### src/rtl/gmii_pkg.sv
// Shared GMII constants, monitor state encoding and small helpers
// used by the loopback PHY model.
package gmii_pkg;

    localparam logic [7:0] GMII_PREAMBLE    = 8'h55;
    localparam logic [7:0] GMII_SFD         = 8'hD5;
    localparam logic [7:0] GMII_CARRIER_EXT = 8'h0F;

    typedef enum logic [1:0] {
        MON_IDLE     = 2'd0,
        MON_PREAMBLE = 2'd1,
        MON_DATA     = 2'd2,
        MON_BAD      = 2'd3
    } mon_state_e;

    // One transmit-side GMII beat as carried through the loopback pipeline.
    typedef struct packed {
        logic [7:0] data;
        logic       en;
        logic       er;
    } gmii_beat_t;

    function automatic logic [15:0] sat_inc(input logic [15:0] value);
        return (value == 16'hFFFF) ? value : value + 16'd1;
    endfunction

endpackage

### src/rtl/gmii_frame_monitor.sv
// Transmit frame monitor: checks preamble/SFD, frame length and tx_er,
// and keeps saturating good/bad frame statistics.
module gmii_frame_monitor
    import gmii_pkg::*;
#(
    parameter int MIN_FRAME = 64,
    parameter int MAX_FRAME = 1518
) (
    input  logic        clk,
    input  logic        rst_n,
    input  logic [7:0]  txd,
    input  logic        tx_en,
    input  logic        tx_er,
    input  logic        clear_stats,
    output logic [15:0] frame_count,
    output logic [15:0] err_count,
    output logic [15:0] last_len,
    output logic        preamble_err
);

    localparam logic [15:0] MIN_LEN = 16'(MIN_FRAME);
    localparam logic [15:0] MAX_LEN = 16'(MAX_FRAME);

    mon_state_e  state_q, state_d;
    logic [2:0]  pre_cnt_q, pre_cnt_d, cnt_in;
    logic [15:0] len_q, len_d;
    logic        er_q, er_d;
    logic        prev_en_q;
    logic        pre_byte, pre_bad, frame_end, frame_good;

    always_comb begin
        // NOTE: every combinational output gets a default first so no path can infer a latch.
        state_d   = state_q;
        pre_cnt_d = pre_cnt_q;
        len_d     = len_q;
        er_d      = er_q;
        cnt_in    = pre_cnt_q;
        pre_byte  = 1'b0;
        pre_bad   = 1'b0;
        frame_end = 1'b0;

        case (state_q)
            // prev_en_q resets high, so a frame already running at reset release is skipped.
            MON_IDLE: begin
                if (tx_en && !prev_en_q) begin
                    pre_byte = 1'b1;
                    cnt_in   = '0;
                    len_d    = '0;
                    er_d     = 1'b0;
                end
            end
            MON_PREAMBLE: pre_byte = tx_en;
            MON_DATA:     if (tx_en) len_d = sat_inc(len_q);
            default: ;
        endcase

        if (tx_en && tx_er)
            er_d = 1'b1;

        if (pre_byte) begin
            if (txd == GMII_PREAMBLE && cnt_in != 3'd7) begin
                state_d   = MON_PREAMBLE;
                pre_cnt_d = cnt_in + 3'd1;
            end else if (txd == GMII_SFD && cnt_in != 3'd0) begin
                state_d = MON_DATA;
            end else begin
                state_d = MON_BAD;
                pre_bad = 1'b1;
            end
        end

        if (state_q != MON_IDLE && !tx_en) begin
            frame_end = 1'b1;
            state_d   = MON_IDLE;
        end
    end

    assign frame_good = (state_q == MON_DATA) && !er_q &&
                        (len_q >= MIN_LEN) && (len_q <= MAX_LEN);

    always_ff @(posedge clk or negedge rst_n) begin
        if (!rst_n) begin
            state_q      <= MON_IDLE;
            pre_cnt_q    <= '0;
            len_q        <= '0;
            er_q         <= 1'b0;
            prev_en_q    <= 1'b1;
            frame_count  <= '0;
            err_count    <= '0;
            last_len     <= '0;
            preamble_err <= 1'b0;
        end else begin
            // NOTE: sequential state uses non-blocking assignments so every register samples pre-edge values.
            state_q   <= state_d;
            pre_cnt_q <= pre_cnt_d;
            len_q     <= len_d;
            er_q      <= er_d;
            prev_en_q <= tx_en;
            if (clear_stats) begin
                frame_count  <= '0;
                err_count    <= '0;
                last_len     <= '0;
                preamble_err <= 1'b0;
            end else begin
                if (frame_end) begin
                    last_len <= (state_q == MON_DATA) ? len_q : '0;
                    if (frame_good) frame_count <= sat_inc(frame_count);
                    else            err_count   <= sat_inc(err_count);
                end
                if (pre_bad)
                    preamble_err <= 1'b1;
            end
        end
    end

endmodule

### src/rtl/gmii_phy.sv
// GMII loopback PHY model: delays the MAC transmit stream onto the receive
// side through a fixed-depth pipeline and monitors transmitted frames.
module gmii_phy
    import gmii_pkg::*;
#(
    parameter int LATENCY   = 4,
    parameter int MIN_FRAME = 64,
    parameter int MAX_FRAME = 1518
) (
    input  logic        phy_gtx_clk,
    input  logic        phy_rst_n,
    input  logic [7:0]  phy_txd,
    input  logic        phy_tx_en,
    input  logic        phy_tx_er,
    output logic        phy_tx_clk,
    output logic        phy_rx_clk,
    output logic [7:0]  phy_rxd,
    output logic        phy_rx_dv,
    output logic        phy_rx_er,
    input  logic        loopback_en,
    input  logic        clear_stats,
    output logic [15:0] frame_count,
    output logic [15:0] err_count,
    output logic [15:0] last_len,
    output logic        preamble_err
);

    gmii_beat_t pipe_q [LATENCY];
    gmii_beat_t last_beat;
    logic       gate_q;
    logic       in_flight;
    logic [7:0] rxd_d;
    logic       rx_dv_d, rx_er_d;

    assign phy_tx_clk = phy_gtx_clk;
    assign phy_rx_clk = phy_gtx_clk;
    assign last_beat  = pipe_q[LATENCY-1];

    always_comb begin
        in_flight = phy_tx_en;
        for (int i = 0; i < LATENCY; i++)
            in_flight = in_flight | pipe_q[i].en;
    end

    // Carrier extend / false carrier (en=0, er=1) is passed through with its data byte.
    always_comb begin
        rxd_d   = 8'h00;
        rx_dv_d = 1'b0;
        rx_er_d = 1'b0;
        if (gate_q && (last_beat.en || last_beat.er)) begin
            rxd_d   = last_beat.data;
            rx_dv_d = last_beat.en;
            rx_er_d = last_beat.er;
        end
    end

    always_ff @(posedge phy_gtx_clk or negedge phy_rst_n) begin
        if (!phy_rst_n) begin
            // NOTE: the delay line is a handful of flops, so it is reset like any other state.
            for (int i = 0; i < LATENCY; i++)
                pipe_q[i] <= '0;
            gate_q    <= 1'b0;
            phy_rxd   <= 8'h00;
            phy_rx_dv <= 1'b0;
            phy_rx_er <= 1'b0;
        end else begin
            pipe_q[0] <= '{data: phy_txd, en: phy_tx_en, er: phy_tx_er};
            for (int i = 1; i < LATENCY; i++)
                pipe_q[i] <= pipe_q[i-1];
            // The gate only moves between frames so rx never sees a truncated or spliced frame.
            if (!in_flight)
                gate_q <= loopback_en;
            phy_rxd   <= rxd_d;
            phy_rx_dv <= rx_dv_d;
            phy_rx_er <= rx_er_d;
        end
    end

    gmii_frame_monitor #(
        .MIN_FRAME (MIN_FRAME),
        .MAX_FRAME (MAX_FRAME)
    ) u_mon (
        .clk          (phy_gtx_clk),
        .rst_n        (phy_rst_n),
        .txd          (phy_txd),
        .tx_en        (phy_tx_en),
        .tx_er        (phy_tx_er),
        .clear_stats  (clear_stats),
        .frame_count  (frame_count),
        .err_count    (err_count),
        .last_len     (last_len),
        .preamble_err (preamble_err)
    );

endmodule

### config.mk
export PLATFORM = asap7
export DESIGN_NAME = gmii_phy
export DESIGN_NICKNAME = d
export VERILOG_FILES = /design/src/rtl/gmii_pkg.sv /design/src/rtl/gmii_frame_monitor.sv /design/src/rtl/gmii_phy.sv
export SDC_FILE = /design/constraint.sdc
export NUM_CORES = 1
export LEC_CHECK = 0
export ABC_AREA = 1
export BUFFER_PORTS_ARGS = -buffer_cell BUFx2_ASAP7_75t_R
export CAP_MARGIN = 40
export CORE_MARGIN = 1
export CORE_UTILIZATION = 53
export CORNER = TC
export CTS_CLUSTER_SIZE = 30
export DETAILED_ROUTE_END_ITERATION = 12
export GPL_ROUTABILITY_DRIVEN = 0
export MAX_ROUTING_LAYER = M5
export PLACE_DENSITY = 0.75
export SKIP_LAST_GASP = 1
export SYNTH_ARGS = -nofsm -noshare
export SYNTH_HDL_FRONTEND = slang
export SYNTH_SLANG_ARGS = --single-unit
### constraint.sdc
# times in ps, capacitances in fF
create_clock -name phy_gtx_clk -period 910 [get_ports phy_gtx_clk]
set_input_delay 136.5 -clock phy_gtx_clk [delete_from_list [all_inputs] [get_ports phy_gtx_clk]]
set_output_delay 136.5 -clock phy_gtx_clk [all_outputs]
set_load 0.5 [all_outputs]
==> results of run 1 <==
==> power by group through the flow <==
stage	combinational, W	clock (W)	sequential (W)
5_1_grt	0.0000864	0.000174	0.000131
2_1_floorplan	0.0000713	0.00000276	0.000131
3_3_place_gp	0.0000801	0.00000276	0.000133
3_5_place_dp	0.0000817	0.00000276	0.000133
6_report	0.0000818	0.000166	0.000131
4_1_cts	0.0000819	0.000168	0.000131
==> kinds of logic (layout without fill, tap and decap cells) <==
kind of cell | Yosys count | after routing | share of synthesized area [%]
AO/OA/AOI/OAI | 112 | 112 | 13.2
XOR/XNOR | 15 | 15 | 2.57
buffers and inverters | 163 | 258 | 8.37
flip-flops | 123 | 123 | 49.8
other | 1 | 123 | 0.0467
AND/OR/NAND/NOR | 261 | 261 | 26.0
==> layout make-up <==
class	count	area, um^2
Multi-Input combinational cell	388	39.1
Tap cell	96	2.80
Tie cell	123	5.38
Sequential cell	123	46.6
Inverter	149	6.55
Fill cell	932	60.0
Clock buffer	23	4.01
Timing Repair Buffer	75	5.76
Clock inverter	11	1.24
==> worst register-to-register path, stage delays in order (launching register included) <==
cell         delay, ps
DFFASRHQNx1         84
NOR2x2              26
NAND2x2             23
NOR2x2              25
NAND2x2             27
NOR2x1              17
AOI21x1             49
NOR2x2              80
NAND2x1             45
OAI21x1             16
==> state kept, by name, indices dropped and copies added, names as in the netlist <==
name                cells
u_mon.len_q            16
phy_rx_er               1
phy_rxd                 8
u_mon.preamble_err      1
u_mon.last_len         16
last_beat              10
pipe_q                 30
u_mon.prev_en_q         1
gate_q                  1
u_mon.state_q           2
u_mon.frame_count      16
u_mon.er_q              1
u_mon.pre_cnt_q         3
u_mon.err_count        16
phy_rx_dv               1
==> routing by layer <==
metal | share of wire (%) | up-vias | global-route usage, %
M7 | 0 | - | -
M6 | 0 | 0 | -
M5 | 3.6 | 0 | 3.10
M4 | 7.6 | 64 | 2.15
M3 | 54 | 289 | 19.0
M2 | 35 | 3348 | 18.8
M1 | - | 2347 | -
==> synth_stat cells (all sizes together) (5+ instances only) <==
cell and n:
AOI21 26, DFFASRHQN 123, OA21 10, OAI21 41
NOR2 76, NAND3 6, AO32 16, XOR2 13
AND3 16, INV 149, NOR3 6, NAND2 123
BUF 14, AND2 22, AO21 18, OR3 5
==> metrics by stage <==
stage	std cells	area (um^2)	total power (W)	worst slack, ps	utilization, %
floorplan	797	99.0	0.000205	304	-
global placement	955	106	0.000216	304	61.9
detailed placement	956	106	0.000218	304	62.1
CTS	988	112	0.000381	212	65.0
global route	988	112	0.000391	209	65.0
finish	988	112	0.000379	214	65.0
==> worst paths after layout <==
kind | cells past startpoint | to | slack (ps) | start
min in group asynchronous | 1 | u_mon.err_count[7] | 67 | phy_rst_n
max in group asynchronous | 3 | u_mon.prev_en_q | 620 | phy_rst_n
max | 3 | phy_rx_clk | 214 | phy_gtx_clk
min reg2reg | 1 | last_beat[9] | 42 | pipe_q[19]
min | 1 | last_beat[9] | 42 | pipe_q[19]
max reg2reg | 9 | u_mon.len_q[2] | 510 | u_mon.len_q[0]
==> flow_summary.yaml, run 1 <==
outcome:
  status: "completed"
worst_setup_path:
  end_kind: "output pin"
  crit_chain: "BUFx4 -> BUFx10 -> BUFx2"
  arrival_ps: 560
  start_kind: "clock port"
  required_ps: 774
  crit_slowest_cell: "BUFx4"
  path_class: "clock port to output pin"
  path_buf_inv: 3
  critical_path.max_fanout: 16
  path_delay_family: "buffers and inverters"
  max_stage_delay_ps: 43
yosys:
  synth_ff_type: "DFFASRHQNx1"
  ys_ff_latch: 123
  ys_seq_area_share_pct: 49.8
  syn_area_um2: 93.7
  yosys.area.top_type_share_pct: 49.8
  ys_types: 29
  netlist_instances: 675
  yosys-top-cells-area: "DFFASRHQNx1, NAND2x1, INVx1"
  yosysWarnings: 1
  syn_avg_cell_area_um2: 0.139
  synthArstFlopShare_pct: 100
  synth_largest_area_cell: "DFFASRHQNx1"
detailed_routing:
  m2_length_um: 559
  viasPerCell: 6.12
  drc: 0
  first_iter_violations: 115
  via_count: 6048
  wl_m4_um: 122
  wirelength_mm: 1.60
  wire_per_inst_um: 1.62
  wl_m3_um: 864
  antenna_left: 0
  drtPass1Iterations: 4
power:
  p_int_w: 0.000239
  clock_power_share_pct: 43.9
  seqPwrFrac_pct: 34.5
  switching_share_pct: 36.9
  powerDensity_mw_per_mm2: 3400
  p_leak_nw: 76.8
  vdd_drop_max_uv: 1260
  p_comb_share_pct: 21.6
  p_switching_w: 0.000140
clock_tree:
  clock_path_buffers: 2
  clkLatencyLatePin_ps: 83
  cts_resized: 0
  numCtsBuffers: 17
  clockRootBuffer: "BUFx4"
  cts_tree: "built"
  cts_setup_buffers: 0
  htreeDepth: 4
  ctsHoldBuffers: 0
  clk_pin_slew_ps: 14
final_layout:
  layout_commonest_cell: "INVx1"
  final_cell_mix: "INVx1, DFFASRHQNx1, TIEHIx1"
  finalNetCount: 893
  areaGrowthSynthToFinish_pct: 19.1
  drive_above_1_share_pct: 18.9
  antenna_cells: 0
die:
  die_h_um: 15.3
  fp-row-count: 48
  die_area_um2: 234
  ios: 75
  dieWidth_um: 15.3
  start_util_pct: 54.6
  coreArea_um2: 171
sta:
  rsz0062_at_grt: "no"
  slew_headroom_pct: 46.8
  hold_violations: 0
  maxSlewViolCount: 0
  finalSetupViolCount: 0
  worstMarginPinSlew_ps: 170
  skew_ps: 5.47
  setup_tns_ps: 0
  fin_hold_ws_ps: 42.5
global_routing:
  grt_max_degree: 53
  grt_overflow: 0
  grt_usage_pct: 11.5
  grt_pass1_wl_mm: 2.64
  grt_pass1_vias: 5789
job:
  cap_violations: 0
placement:
  io_buffers: 74
  place_hpwl_mm: 1.21
min_path:
  min_path_type: "register to register"
Power figures use the tool's default switching activity.
==> inputs of run 2 (changes only) <==
--- a/config.mk
+++ b/config.mk
@@ -15,7 +15,7 @@
 export DETAILED_ROUTE_END_ITERATION = 12
 export GPL_ROUTABILITY_DRIVEN = 0
 export MAX_ROUTING_LAYER = M5
-export PLACE_DENSITY = 0.75
+export PLACE_DENSITY = 0.77
 export SKIP_LAST_GASP = 1
 export SYNTH_ARGS = -nofsm -noshare
 export SYNTH_HDL_FRONTEND = slang
==> constraint.sdc (replaced) <==
# times in ps, capacitances in fF
create_clock -name phy_gtx_clk -period 560 [get_ports phy_gtx_clk]
set_input_delay 84 -clock phy_gtx_clk [delete_from_list [all_inputs] [get_ports phy_gtx_clk]]
set_output_delay 84 -clock phy_gtx_clk [all_outputs]
set_load 0.5 [all_outputs]
==> flow_summary.yaml, run 2 (synthesized netlist as in run 1, its figures left out) <==
clock_tree:
  htreeDepth: 4
  clock_path_buffers: 2
  clk_pin_slew_ps: 15
  cts_resized: 0
  clkLatencyLatePin_ps: 84
  numCtsBuffers: 17
  cts_tree: "built"
  clockRootBuffer: "BUFx4"
final_layout:
  finalNetCount: 902
  largest_register_ffs: 30
  layout_commonest_cell: "INVx1"
  multi_input_area_um2: 39.1
  drive_above_1_share_pct: 19.8
  antenna_cells: 0
  areaGrowthSynthToFinish_pct: 20.7
  largest-register: "pipe_q"
  layoutNonFillerInstCount: 997
  ff_latch_area_um2: 46.6
  final_cell_mix: "INVx1, DFFASRHQNx1, TIEHIx1"
  n_fill_cell: 851
power:
  switching_share_pct: 37.5
  powerDensity_mw_per_mm2: 5520
  p_comb_share_pct: 21.6
  p_leak_nw: 77.8
  vdd_drop_max_uv: 2270
  p_switching_w: 0.000234
  seqPwrFrac_pct: 34.1
  p_int_w: 0.000390
  clock_power_share_pct: 44.4
worst_setup_path:
  path_class: "clock port to output pin"
  crit_chain: "BUFx4 -> BUFx10 -> BUFx2"
  r2r_slack_ps: 167
  crit_slowest_cell: "BUFx4"
  path_buf_inv: 3
  start_kind: "clock port"
  required_ps: 476
  max_stage_delay_ps: 43
  end_kind: "output pin"
  arrival_ps: 383
  path_delay_family: "buffers and inverters"
  critical_path.max_fanout: 16
placement:
  place_hpwl_mm: 1.22
  io_buffers: 74
  dpl.cell_count: 957
die:
  die_area_um2: 234
  start_util_pct: 54.6
  dieWidth_um: 15.3
  ios: 75
  coreArea_um2: 171
  fp-row-count: 48
  die_h_um: 15.3
outcome:
  status: "completed"
sta:
  skew_ps: 6.20
  rsz0062_at_grt: "no"
  finalSetupViolCount: 0
  slew_headroom_pct: 55.3
  worstMarginPinSlew_ps: 143
  maxSlewViolCount: 0
  hold_violations: 0
  setup_tns_ps: 0
global_routing:
  grt_pass1_vias: 5846
  grt_max_degree: 42
  grt_overflow: 0
  grt_pass1_wl_mm: 2.71
  grt_usage_pct: 11.8
detailed_routing:
  drtPass1Iterations: 4
  wire_per_inst_um: 1.63
  wirelength_mm: 1.63
  drc: 0
  antenna_left: 0
  first_iter_violations: 98
  via_count: 6056
  viasPerCell: 6.07
min_path:
  min_path_type: "primary input to register"
job:
  cap_violations: 0
[run 2: cell count changes in the layout (fill, tap and decap cells not counted), sizes merged]
| cell | delta |
|---|---|
| CKINVDC | +3 |
| BUF | +8 |
| INV | -2 |
[run 2: area by class of cell]
cell class                 count  share of cell area, %
sequential                   123                   41.2
multi-input combinational    388                   34.6
timing repair buffer          84                   5.79
inverter                     149                   5.79
tie                          123                   4.76
clock buffer                  22                   3.48
tap                           96                   2.48
clock inverter                12                   1.83
[run 2: power by group through the flow]
stage            clock, W  combinational, W  sequential [W]
2_1_floorplan  0.00000449          0.000116        0.000212
3_3_place_gp   0.00000449          0.000130        0.000216
4_1_cts          0.000280          0.000134        0.000213
6_report         0.000277          0.000135        0.000213
5_1_grt          0.000290          0.000143        0.000213
3_5_place_dp   0.00000449          0.000133        0.000217
[run 2: worst paths after layout]
path                       cells past startpoint                 end      startpoint
max                                            3          phy_rx_clk     phy_gtx_clk
max in group asynchronous                      3          phy_rxd[5]       phy_rst_n
max reg2reg                                    9      u_mon.len_q[5]  u_mon.len_q[0]
min reg2reg                                    1        last_beat[9]      pipe_q[19]
min in group asynchronous                      1  u_mon.err_count[7]       phy_rst_n
min                                            1          pipe_q[38]      phy_txd[6]
[run 2: through the flow]
step | instance area (um^2) | total power, W | hold WS, ps | setup WS, ps | utilization [%]
after floorplan | 99.0 | 0.000333 | 46.6 | 181 | -
after global placement | 106 | 0.000351 | 46.6 | 180 | 61.9
after detailed placement | 107 | 0.000354 | 47.0 | 174 | 62.2
after CTS | 112 | 0.000626 | 0.126 | 90.5 | 65.6
after global routing | 113 | 0.000647 | 0.450 | 87.1 | 65.9
final | 113 | 0.000624 | 5.71 | 92.8 | 65.9
[run 2: routing by layer]
layer	routed length (um)	up-vias	part of all wire [%]	global-route usage [%]
M6	0	0	0	-
M7	0	-	0	-
M4	122	62	7.5	2.69
M2	571	3330	35	19.1
M1	-	2365	-	-
M3	889	299	55	19.8
M5	44	0	2.7	2.51
[run 2: what timing repair did]
action | CTS | global route
setup buffers | 0 | 0
hold buffers | 0 | 8
hold endpoints to repair | 0 | 8
setup endpoints to repair | 0 | 0
[run 2: worst reg2reg max path, delay by kind of cell (launching register included)]
kind               cells  stage delay [ps]
and+or+nand+nor        7              236
DFF                    1               84
AOI/OAI and AO/OA      2               63
==> inputs of run 3 (changes only) <==
==> constraint.sdc (replaced) <==
# times in ps, capacitances in fF
create_clock -name phy_gtx_clk -period 416 [get_ports phy_gtx_clk]
set_input_delay 62.4 -clock phy_gtx_clk [delete_from_list [all_inputs] [get_ports phy_gtx_clk]]
set_output_delay 62.4 -clock phy_gtx_clk [all_outputs]
set_load 0.5 [all_outputs]
==> flow_summary.yaml, run 3 (synthesized netlist as in run 1, its figures left out) <==
clock_tree:
  numCtsBuffers: 17
  clock_path_buffers: 2
  clkLatencyLatePin_ps: 86
  htreeDepth: 4
  clockRootBuffer: "BUFx4"
  cts_setup_buffers: 0
  cts_tree: "built"
  clk_pin_slew_ps: 17
final_layout:
  layoutNonFillerInstCount: 1016
  final_cell_mix: "INVx1, DFFASRHQNx1, TIEHIx1"
  areaGrowthSynthToFinish_pct: 22.4
  largest_register_ffs: 30
  antenna_cells: 0
  layout_commonest_cell: "INVx1"
  drive_above_1_share_pct: 21.4
  n_fill_cell: 865
  largest-register: "pipe_q"
  fin_area_um2: 115
  ff_latch_area_um2: 46.6
  finalNetCount: 921
  multi_input_area_um2: 39.1
global_routing:
  grt_pass1_wl_mm: 2.79
  grt_usage_pct: 12.2
  grt_pass1_vias: 6039
  grt_overflow: 0
  grt_max_degree: 41
power:
  powerDensity_mw_per_mm2: 7430
  power_w: 0.000852
  p_leak_nw: 79.6
  vdd_drop_max_uv: 3270
detailed_routing:
  m2_length_um: 580
  viasPerCell: 6.11
  antenna_left: 0
  wl_m3_um: 891
  top_layer: "M5"
  wirelength_mm: 1.67
  first_iter_violations: 140
  wire_per_inst_um: 1.64
  via_count: 6208
  drtPass1Iterations: 4
  drc: 0
  wl_m4_um: 147
worst_setup_path:
  start_kind: "clock port"
  arrival_ps: 313
  r2r_cells: 10
  rr_endpoint: "u_mon.frame_count[8]"
  r2r_slack_ps: 42
  path_class: "clock port to output pin"
  required_ps: 354
  critical_path.max_fanout: 16
  end_kind: "output pin"
  r2r_start: "u_mon.state_q[0]"
placement:
  io_buffers: 74
  dpl.cell_count: 960
  dpl_cell_area_um2: 107
  place_hpwl_mm: 1.24
sta:
  slew_headroom_pct: 56.6
  hold_violations: 0
  rsz0062_at_grt: "no"
  worstMarginPinSlew_ps: 139
  skew_ps: 6.95
  maxSlewViolCount: 0
  fin_crit_sh_pct: 90.3
  max_freq_mhz: 2680
  setup_tns_ps: 0
  period_minus_slack_ps: 376
  finalSetupViolCount: 0
die:
  start_util_pct: 54.6
  dieWidth_um: 15.3
  ios: 75
  coreArea_um2: 171
  fp-row-count: 48
  die_h_um: 15.3
  die_area_um2: 234
min_path:
  holdPathEnd: "pipe_q[37]"
  min_path_cells: 3
  worstHoldStart: "phy_txd[5]"
  min_path_type: "primary input to register"
outcome:
  status: "completed"
job:
  cap_violations: 0
-- run 3: cell types whose count changed in the layout (fill, tap and decap cells not counted), sizes merged --
cell | before | now
BUF | 106 | 123
INV | 157 | 159
-- run 3: how the worst max path moves through the flow --
| stage | slack (ps) | from | depth (start not counted) | to |
|---|---|---|---|---|
| 4_1_cts | 38 | phy_gtx_clk | 3 | phy_rx_clk |
| 6_report | 40 | phy_gtx_clk | 3 | phy_rx_clk |
| 3_5_place_dp | 46 | u_mon.state_q[0] | 10 | u_mon.frame_count[2] |
| 3_3_place_gp | 61 | u_mon.state_q[0] | 10 | u_mon.frame_count[9] |
| 2_1_floorplan | 81 | u_mon.len_q[0] | 9 | u_mon.len_q[11] |
| 5_1_grt | 28 | u_mon.state_q[0] | 10 | u_mon.frame_count[8] |
-- run 3: repair_timing --
| item | 4_1_cts | 5_1_grt |
|---|---|---|
| hold buffers | 23 | 1 |
| gates resized for setup | 0 | 0 |
| endpoints found under the hold margin | 36 | 1 |
-- run 3: through the flow --
step | hold WS, ps | setup WS, ps | utilization (%)
floorplan | 35.7 | 80.9 | -
global placement | 46.6 | 61.2 | 62.1
detailed placement | 46.9 | 45.5 | 62.4
CTS | 2.21 | 37.9 | 66.8
global route | 5.29 | 28.3 | 66.9
finish | 12.0 | 40.1 | 66.9
-- run 3: metal layers --
layer / global-route usage, % / vias up
M7: - / -
M6: - / 0
M5: 2.65 / 0
M4: 2.98 / 61
M3: 20.3 / 324
M2: 19.9 / 3420
M1: - / 2403
-- run 3: final cells by class --
cell class              instances  share of cell area (%)
clock buffers                  20                    3.22
well taps                      96                    2.44
clock inverters                14                    2.09
tie cells                     123                    4.69
multi-input cells             388                    34.1
inverters                     149                    5.71
flip-flops and latches        123                    40.7
repair buffers                103                    7.06
-- run 3: critical path: stages --
cell and delay, ps:
BUFx4 43, BUFx10 38, BUFx2 20
-- run 3: where the power goes --
group	total, W	leakage (nW)	internal [W]	switching [W]
sequential	0.000286	19.3	0.000263	0.0000237
combinational	0.000186	53.0	0.0000589	0.000128
clock	0.000379	7.36	0.000203	0.000176
total	0.000852	79.6	0.000524	0.000327
